## config.mk

```make
export PLATFORM = asap7
export DESIGN_NAME = lector_registro
export DESIGN_NICKNAME = d
export VERILOG_FILES = /design/src/rtl/lector_registro_pkg.sv /design/src/rtl/lector_registro_ctrl_punteros.sv /design/src/rtl/lector_registro.sv
export SDC_FILE = /design/constraint.sdc
export NUM_CORES = 1
export LEC_CHECK = 0
export ABC_CLOCK_PERIOD_IN_PS = 930
export BUFFER_PORTS_ARGS = -buffer_cell BUFx2_ASAP7_75t_R
export CAP_MARGIN = 0
export CELL_PAD_IN_SITES_DETAIL_PLACEMENT = 0
export CELL_PAD_IN_SITES_GLOBAL_PLACEMENT = 1
export CORE_MARGIN = 0.75
export CORE_UTILIZATION = 50
export CORNER = TC
export DETAILED_ROUTE_END_ITERATION = 12
export PLACE_DENSITY_LB_ADDON = 0.1
export SETUP_SLACK_MARGIN = 30.0
export SLEW_MARGIN = 20
export SYNTH_ARGS = -nofsm -noshare
export SYNTH_HDL_FRONTEND = slang
export SYNTH_SLANG_ARGS = --single-unit
```

## constraint.sdc

```tcl
# times in ps, capacitances in fF
create_clock -name clk_i -period 930 [get_ports clk_i]
set_clock_uncertainty 20 [all_clocks]
set_input_delay 93 -clock clk_i [delete_from_list [all_inputs] [get_ports clk_i]]
set_output_delay 93 -clock clk_i [all_outputs]
set_load 2 [all_outputs]
```

## src/rtl/lector_registro_pkg.sv

```systemverilog
// Shared types and helpers for the push-register read-side queue.
package lector_pkg;

  typedef enum logic [1:0] {
    VACIO   = 2'd0,
    PARCIAL = 2'd1,
    LLENO   = 2'd2
  } estado_t;

  // Circular increment that wraps by compare, so DEPTH need not be a power of two.
  function automatic logic [31:0] next_ptr(input logic [31:0] ptr, input logic [31:0] depth);
    return (ptr == depth - 32'd1) ? '0 : ptr + 32'd1;
  endfunction

endpackage

```

## src/rtl/lector_registro_ctrl_punteros.sv

```systemverilog
// Pointer, occupancy and protocol-flag control for the lector_registro queue.
module ctrl_punteros
  import lector_pkg::*;
#(
  parameter int DEPTH = 4,
  parameter int PW    = $clog2(DEPTH),
  parameter int CW    = $clog2(DEPTH + 1)
) (
  input  logic          clk_i,
  input  logic          rst_i,
  input  logic          push_i,
  input  logic          pop_i,
  output logic          push_ok_o,
  output logic [PW-1:0] wr_ptr_o,
  output logic [PW-1:0] rd_ptr_o,
  output logic [CW-1:0] count_o,
  output logic          empty_o,
  output logic          full_o,
  output logic          overflow_o,
  output logic          underflow_o
);

  estado_t       r_estado, w_estado_sig;
  logic [PW-1:0] r_wr_ptr, r_rd_ptr;
  logic [CW-1:0] r_count, w_count_sig;
  logic          r_ovf, r_udf;
  logic          w_empty, w_full, w_push_ok, w_pop_ok;

  assign w_empty   = (r_count == '0);
  assign w_full    = (r_count == CW'(DEPTH));
  assign w_push_ok = push_i && (!w_full || pop_i);
  assign w_pop_ok  = pop_i && !w_empty;

  always_comb begin
    w_count_sig  = r_count;
    w_estado_sig = r_estado;
    if (w_push_ok && !w_pop_ok)      w_count_sig = r_count + CW'(1);
    else if (w_pop_ok && !w_push_ok) w_count_sig = r_count - CW'(1);

    case (r_estado)
      VACIO:   if (w_push_ok) w_estado_sig = PARCIAL;
      PARCIAL: begin
        if (w_push_ok && !w_pop_ok && r_count == CW'(DEPTH - 1))
          w_estado_sig = LLENO;
        else if (w_pop_ok && !w_push_ok && r_count == CW'(1))
          w_estado_sig = VACIO;
      end
      LLENO:   if (w_pop_ok && !w_push_ok) w_estado_sig = PARCIAL;
      default: w_estado_sig = VACIO;
    endcase
  end

  always_ff @(posedge clk_i) begin
    if (!rst_i) begin
      r_estado <= VACIO;
      r_wr_ptr <= '0;
      r_rd_ptr <= '0;
      r_count  <= '0;
      r_ovf    <= 1'b0;
      r_udf    <= 1'b0;
    end else begin
      r_estado <= w_estado_sig;
      r_count  <= w_count_sig;
      if (w_push_ok) r_wr_ptr <= PW'(next_ptr(32'(r_wr_ptr), 32'(DEPTH)));
      if (w_pop_ok)  r_rd_ptr <= PW'(next_ptr(32'(r_rd_ptr), 32'(DEPTH)));
      if (push_i && w_full && !pop_i) r_ovf <= 1'b1;
      if (pop_i && w_empty)           r_udf <= 1'b1;
    end
  end

  assign push_ok_o   = w_push_ok;
  assign wr_ptr_o    = r_wr_ptr;
  assign rd_ptr_o    = r_rd_ptr;
  assign count_o     = r_count;
  assign empty_o     = w_empty;
  assign full_o      = w_full;
  assign overflow_o  = r_ovf;
  assign underflow_o = r_udf;

endmodule

```

## src/rtl/lector_registro.sv

```systemverilog
// Read side of the push-register interface: DEPTH-entry circular queue with fall-through head.
module lector_registro
  import lector_pkg::*;
#(
  parameter int N     = 32,
  parameter int DEPTH = 4
) (
  input  logic                       clk_i,
  input  logic                       rst_i,
  input  logic                       push_i,
  input  logic [N-1:0]               data_i,
  input  logic                       pop_i,
  output logic [N-1:0]               data_o,
  output logic                       valid_o,
  output logic                       empty_o,
  output logic                       full_o,
  output logic [$clog2(DEPTH+1)-1:0] count_o,
  output logic                       overflow_o,
  output logic                       underflow_o
);

  localparam int PW = $clog2(DEPTH);
  localparam int CW = $clog2(DEPTH + 1);

  logic [N-1:0]  r_mem [DEPTH];
  logic          w_push_ok, w_empty;
  logic [PW-1:0] w_wr_ptr, w_rd_ptr;

  ctrl_punteros #(
    .DEPTH (DEPTH),
    .PW    (PW),
    .CW    (CW)
  ) u_ctrl (
    .clk_i       (clk_i),
    .rst_i       (rst_i),
    .push_i      (push_i),
    .pop_i       (pop_i),
    .push_ok_o   (w_push_ok),
    .wr_ptr_o    (w_wr_ptr),
    .rd_ptr_o    (w_rd_ptr),
    .count_o     (count_o),
    .empty_o     (w_empty),
    .full_o      (full_o),
    .overflow_o  (overflow_o),
    .underflow_o (underflow_o)
  );

  // Storage is deliberately left out of reset; stale entries are never visible.
  always_ff @(posedge clk_i) begin
    if (w_push_ok) r_mem[w_wr_ptr] <= data_i;
  end

  assign data_o  = w_empty ? '0 : r_mem[w_rd_ptr];
  assign empty_o = w_empty;
  assign valid_o = !w_empty;

endmodule

```

Word level (Yosys, flattened, before mapping)
Memory sizes are Yosys's and may differ from the RTL's. A register that Yosys moved wholly into a read port is not among the register bits.
Cells that the tools add are included.
Operators by class
  multipliers: 0
  shift operators: 0
  add/subtract/negate cells: 4
  $lt $le $gt $ge: 0
  muxes and demuxes: 9
  reduce and logical (&&, ||, !) cells: 15
  equality and inequality tests: 3
  bitwise operators: 0
  divide/modulo/power cells: 0
Operators by type and width (count)
  $mux 32: 1
  $mux 2: 4
  $logic_and 1x1->1: 7
  $mux 3: 2
  $logic_not 1->1: 5
  $add 2x1->2 const B: 2
  $eq 2x2->1 const B: 2
  $add 3x1->3 const B: 1
  $eq 3x3->1 const B: 1
  $logic_not 3->1: 1
  $sub 3x1->3 const B: 1
  $mux 1: 2
  $reduce_bool 2->1: 1
  $logic_or 1x1->1: 1
Word-level totals
  bits in latches: 0
  output and inout bits: 40
  memories kept: 1
  memory bits (read-only): 0
  bits in writable memories: 128
  bits in registers: 9
Memories
  r_mem: depth 4, width 32, rd ports 1, clocked after Yosys merged registers in 1, wr ports 1, RTL line lector_registro.sv:25  | logic [N-1:0] r_mem [DEPTH];

Logic depth before layout (Yosys ltp)
Gate-level depths: netlist of the first run.
  word-level depth: 8
  gate-level depth with buffers: 11
  depth with buffers taken out: 9

By module
A second synthesis of the first run with hierarchy kept.
Unflattened totals
  cell total of the unflattened synthesis: 781
  area, all modules: 97.147 um^2
By module, submodules not included
  lector_registro: times used 1, area an instance 88.748 um^2, cells each 715, seq. area each 37.325 um^2
  ctrl_punteros: times used 1, area an instance 8.398 um^2, cells each 66, seq. area each 2.624 um^2

Worst setup path after synthesis of the first run
No wires, ideal clock.
  path type: register to register
  start point: register u_ctrl.r_count[1] (netlist: u_ctrl.count_o[1])
  end point: register u_ctrl.r_count[2] (netlist: u_ctrl.count_o[2])
  arrival time: 291.1 ps
  data required time: 888.9 ps
  buffers on the path: 1
  stages on the path, launching flop included: 11
  setup slack: 597.8 ps
  setup time: 21.1 ps
  path through: DFFHQNx1 AND3x1 BUFx2 INVx2 NAND2x1 AND2x2 FAx1 NOR2x1 AND2x2 OA33x2 AOI21x1
On the way
  elaborated cells on any way between the ends: 16
  those cells by class: add/sub: 2; eq/ne: 1; mux: 2; reduce/logical: 11
RTL lines
  from (decl): RTL line lector_registro_ctrl_punteros.sv:25  | logic [CW-1:0] r_count, w_count_sig;
  from (signal assigned): RTL line lector_registro_ctrl_punteros.sv:63  | r_count <= w_count_sig;
  $logic_not 3->1 *: RTL line lector_registro_ctrl_punteros.sv:29  | assign w_empty = (r_count == '0);
  named net empty_o: RTL line lector_registro.sv:15  | output logic empty_o,
  $logic_not 1->1 *: RTL line lector_registro_ctrl_punteros.sv:32  | assign w_pop_ok = pop_i && !w_empty;
  $logic_and 1x1->1 *: RTL line lector_registro_ctrl_punteros.sv:32
  $logic_not 1->1: RTL line lector_registro_ctrl_punteros.sv:37  | if (w_push_ok && !w_pop_ok) w_count_sig = r_count + CW'(1);
  $logic_and 1x1->1: RTL line lector_registro_ctrl_punteros.sv:37
  $mux 3 or $reduce_bool 2->1 (tied branches)
Mark *: on every way through the listed nets, which the timed path passes. The rest lies on a longest branch. The select of a mux whose other input is x is not followed.
A chain may end at the register's enable or synchronous reset.

==> results of run 1 <==
synth_stat cells:
master      n
OA33x2      1
NOR3x1      1
OA211x2    68
BUFx3      10
OA21x2     38
INVx1      76
INVx2       1
XNOR2x2     1
OR3x1       1
OR4x1       1
FAx1        1
AOI21x1    33
BUFx2      37
AO21x1    120
OR2x6       1
AND2x4      1
OAI21x1     2
AO21x2      8
XOR2x2      1
OR5x1       1
NAND2x2     1
AND3x1     40
BUFx6f      6
BUFx4f      7
AND2x2      3
DFFHQNx1  139
NAND2x1    68
NOR2x1     72
flip-flops by register name, summed over array words and instances (netlist names), named ones only:
register            count
u_ctrl.wr_ptr_o         2
u_ctrl.overflow_o       1
u_ctrl.count_o          3
u_ctrl.underflow_o      1
r_mem                 128
u_ctrl.rd_ptr_o         2
worst paths after layout:
| check | end | slack [ps] |
|---|---|---|
| max | data_o[18] | 305 |
| max reg2reg | r_mem[1][26] | 520 |
| min reg2reg | r_mem[2][18] | 46 |
| min | r_mem[3][24] | 15 |
critical path, delay by kind of cell (launching register included):
family	cells	cell delay (ps)
AO/OA/AOI/OAI	2	118
buffers and inverters	2	163
flip-flops	1	139
power breakdown:
group,switching (mW),internal (mW)
Clock,0.0717,0.131
Combinational,0.155,0.186
Sequential,0.0628,0.321
kinds of logic after synthesis:
kind of cell	share of synthesized area, %
buf+inv	9.20
xor+xnor	0.341
flops	43.1
compound gates	29.1
simple gates	18.0
fa+ha+maj	0.217
area by class of cell:
type,count,share of cell area [%]
timing repair buffer,80,5.69
inverter,77,3.26
multi-input combinational,463,43.2
sequential,139,39.1
clock buffer,27,5.55
clock inverter,5,0.379
tap,100,2.81
metrics by stage:
step / total power, mW / cell area, µm² / utilization [%] / hold WS [ps] / setup slack [ps]
floorplan: 0.675 / 94.0 / - / 43.6 / 598
global placement: 0.727 / 97.6 / 52.9 / 44.9 / 395
detailed placement: 0.732 / 97.6 / 52.9 / 45.0 / 390
CTS: 0.932 / 104 / 56.3 / 12.9 / 298
global route: 0.960 / 104 / 56.3 / 11.0 / 275
finish: 0.928 / 104 / 56.3 / 15.1 / 305
metal layers:
metal | up-vias | part of all wire [%] | global-route usage [%]
M6 | 0 | 0 | 0
M5 | 0 | 3.0 | 2.64
M3 | 335 | 47 | 19.2
M1 | 2555 | - | -
M4 | 72 | 8.8 | 3.17
M7 | - | 0 | 0
M2 | 3466 | 41 | 22.9
cells in the final DEF (no fill, tap or decap), drive strengths merged, types with 2 or more instances in the layout:
master | Yosys | routed
DFFHQN | 139 | 139
AO21 | 128 | 128
BUF | 60 | 107
INV | 77 | 82
NOR2 | 72 | 72
NAND2 | 69 | 69
OA211 | 68 | 68
AND3 | 40 | 40
OA21 | 38 | 38
AOI21 | 33 | 33
AND2 | 4 | 4
OAI21 | 2 | 2
==> flow_summary.ini, run 1 <==
[outcome]
status = finished clean

[die]
die_width_um = 15.2
rows = 50
start_util_pct = 51.0
die-area_um2 = 231
die_y_um = 15.2
core_area_um2 = 184
io_pins = 76

[power_and_ir_drop]
leakage_nw = 86.3
peakVddDrop_v = 0.00206
powerDensity_nw_per_um2 = 8950

[synth]
ys_warn_count = 1
synth_seq_area_share_pct = 43.1
synth_area_leaders = DFFHQNx1 (43%), AO21x1 (11%), OA211x2 (8.4%), NOR2x1 (6.7%), NAND2x1 (6.3%)
ys_ff_latch = 139
synth_nets = 776
synthDistinctLibCells = 28
synth_area_um2 = 94.0
synth_top_area_share_pct = 43.1
yosysTopAreaCell = DFFHQNx1
synth_area_per_cell_um2 = 0.127
synth_cells = 739

[setup_path]
crit_chain = INVx1 > OA211x2 > OA21x2 > BUFx2
r2r_start = u_ctrl.count_o[0]
worstPathRequired_ps = 817
crit_path_max_fanout = 33
rr_worst_depth = 4
critPathArrivalTime_ps = 512
critPathLaunchType = flip-flop
crit_type = flip-flop to output pin
cp_slowest_cell = INVx1
cpPeakStageDelay_ps = 141
end_kind = output pin

[timing]
relSlewSlack_pct = 28.3
setup_viol = 0
final_max_slew_viol_count = 0
fin_crit_sh_pct = 67.2
fin_crit_ps = 625
hold_viol_final = 0
tns_ps = 0
worst_pin_slew_ps = 229
max_freq_ghz = 1.60
rsz0062_at_grt = no

[cts]
cts_sinks = 139
clock_latency_ps = 84
cts_tree = built
htree_levels = 4
cts_resized = 0
cts-root-buf = BUFx4
cts_buffer_depth = 2
hold_buffers = 0
cts_setup_buffers = 0
cts_made_buffers = 17
cts.clk_slew.worst_paths_ps = 16

[placed_design]
dp_hpwl_um = 1070
io_buffers = 75
dp.cells = 859
gp_congestion = 0.536

[final_layout]
drive_gt1_share_pct = 30.1
n_fill_cell = 966
synthToLayoutAreaGrowth_pct = 10.4
fin_cells = 891
multi_input_area_um2 = 44.8
register_area_um2 = 40.6
layout.nets = 815
antennaDiodeCount = 0

[drt]
drt_wl_total_um = 1800
wl_per_cell_um = 2.02
drt-m2-wl_um = 737
drc = 0
viasPerCell = 7.21
drtAntennaViolNets = 0
wl_m4_um = 159
num_vias = 6428
detail_route.iter0.violations = 153
firstDrtPassIters = 4
dr_wl_m3_um = 851

[global_route]
grt_pass1_wl_um = 2890
grt_max_degree = 72
grtUsageTotal_pct = 9.79
grt_pass1_vias = 6058
grt.overflow.total = 0

[hold_path]
min_path_cells = 2
hold_path_class = input port to flip-flop
min_from = data_i[24]

[run]
max-cap-violations = 0
(Power assumes the default switching activity.)
==> inputs of run 2 (changes only) <==
Settings changed: ABC_CLOCK_PERIOD_IN_PS 930 to 559, CORE_UTILIZATION 50 to 42.
Clock period 930 ps to 559 ps, I/O delays scaled along.
==> run 2 against run 1 <==
Effect of this change: register-to-register slack lost 360 ps; clock power grew 48%; hold slack lost 11 ps; count of clock-buffer cells in the layout shrank 3; cell area grew 5.0%; first-iteration DRC count shrank 14%; via count grew 3.0%; critical path depth grew 1; flip-flop and latch count is the same; global-route usage shrank 0.45 points; largest cell class unchanged.
==> flow_summary.ini, run 2 (same netlist as run 1, synthesis figures left out) <==
[cts]
clock_latency_ps = 84
cts-root-buf = BUFx4
cts_tree = built
htree_levels = 4
cts_buffer_depth = 2
cts_sinks = 139
cts_setup_buffers = 0
cts.clk_slew.worst_paths_ps = 15
cts_resized = 0
cts_made_buffers = 17

[die]
die_y_um = 16.5
die-area_um2 = 271
io_pins = 76
rows = 55
die_width_um = 16.5
start_util_pct = 42.5
core_area_um2 = 221

[global_route]
grt_pass1_vias = 6369
grtUsageTotal_pct = 9.34
grt.overflow.total = 0
grt_max_degree = 65
grt_pass1_wl_um = 3150

[outcome]
status = finished clean

[hold_path]
min_path_cells = 4
hold_path_class = input port to flip-flop

[timing]
max_freq_ghz = 2.02
fin_crit_sh_pct = 88.7
rsz0062_at_grt = no
hold_viol_final = 0
fin_crit_ps = 496
worst_pin_slew_ps = 212
tns_ps = 0
final_max_slew_viol_count = 0
relSlewSlack_pct = 33.6
setup_viol = 0

[setup_path]
worstPathRequired_ps = 483
end_kind = output pin
critPathArrivalTime_ps = 420
crit_path_max_fanout = 33
crit_type = flip-flop to output pin
critPathLaunchType = flip-flop
cpPeakStageDelay_ps = 99
cp_slowest_cell = INVx1
crit_chain = BUFx3 > INVx1 > OA211x2 > OA21x2 > BUFx2
rr_worst_depth = 9

[final_layout]
drive_gt1_share_pct = 36.1
layout.nets = 890
regMostFlops = r_mem
n_fill_cell = 1218
final_common_cell = BUFx2
largest_reg_flops = 128
antennaDiodeCount = 0
layout_common_cells = BUFx2 (148), DFFHQNx1 (137), AO21x1 (120)
synthToLayoutAreaGrowth_pct = 15.9

[drt]
drt-m2-wl_um = 837
viasPerCell = 6.78
wl_m4_um = 139
wl_per_cell_um = 2.04
num_vias = 6620
detail_route.iter0.violations = 131
drt_wl_total_um = 2000
firstDrtPassIters = 4
drtAntennaViolNets = 0
highest_layer = M5
drc = 0
dr_wl_m3_um = 981

[power_and_ir_drop]
peakVddDrop_v = 0.00333
leakage_nw = 91.0
report.power.total_mw = 1.52
powerDensity_nw_per_um2 = 13900

[placed_design]
dp_hpwl_um = 1130
io_buffers = 75
gp_congestion = 0.521

[run]
max-cap-violations = 0
run 2: cell types whose count changed in the layout (fill, tap and decap cells not counted):
cell	change
BUFx6f	+2
BUFx4f	+1
BUFx24	-2
BUFx2	+71
INVx3	+3
run 2: stage by stage:
step           instance area, µm²  instances  hold slack [ps]  utilization [%]  setup slack, ps
2_1_floorplan                94.0        739             37.8                -              227
3_3_place_gp                 98.4        872             44.9             44.5              154
3_5_place_dp                 98.4        872             45.0             44.5              150
4_1_cts                       109        973            0.293             49.1             62.9
5_1_grt                       109        976            0.102             49.2             41.4
6_report                      109        976             4.33             49.2             63.0
run 2: final cells by class:
| cell class | count | area, µm² | area share [%] |
|---|---|---|---|
| clock buffers | 24 | 4.72 | 4.34 |
| well taps | 110 | 3.21 | 2.94 |
| flip-flops and latches | 139 | 40.6 | 37.2 |
| repair buffers | 155 | 11.6 | 10.7 |
| multi-input cells | 463 | 44.8 | 41.1 |
| clock inverters | 8 | 0.612 | 0.562 |
| inverters | 77 | 3.38 | 3.10 |
run 2: report_power, final:
group	internal (mW)	switching, mW	total [mW]
logic	0.316	0.273	0.589
registers	0.535	0.0929	0.628
clock network	0.179	0.121	0.300
run 2: timing repair:
action                                  CTS  global route
endpoints found under the hold margin   136             3
endpoints found under the setup margin    0             0
hold buffers                             69             3
run 2: worst paths after layout:
check / from / endpoint / slack, ps
setup / recovery: flip-flop / data_o[24] / 63
hold reg to reg: r_mem[2][24] / r_mem[2][24] / 45
hold / removal: data_i[21] / r_mem[2][21] / 4
setup reg to reg: u_ctrl.count_o[2] / u_ctrl.count_o[2] / 158
run 2: per-layer routing:
layer	vias up	track usage, %
M7	-	0
M6	0	0
M5	0	2.05
M4	53	2.64
M3	281	19.2
M2	3581	21.6
M1	2705	-
run 2: worst max-delay path: cells and delay by family (launching register included):
| family | cells | cell delay (ps) |
|---|---|---|
| buffers and inverters | 3 | 167 |
| AOI/OAI and AO/OA | 2 | 111 |
| DFF | 1 | 50 |
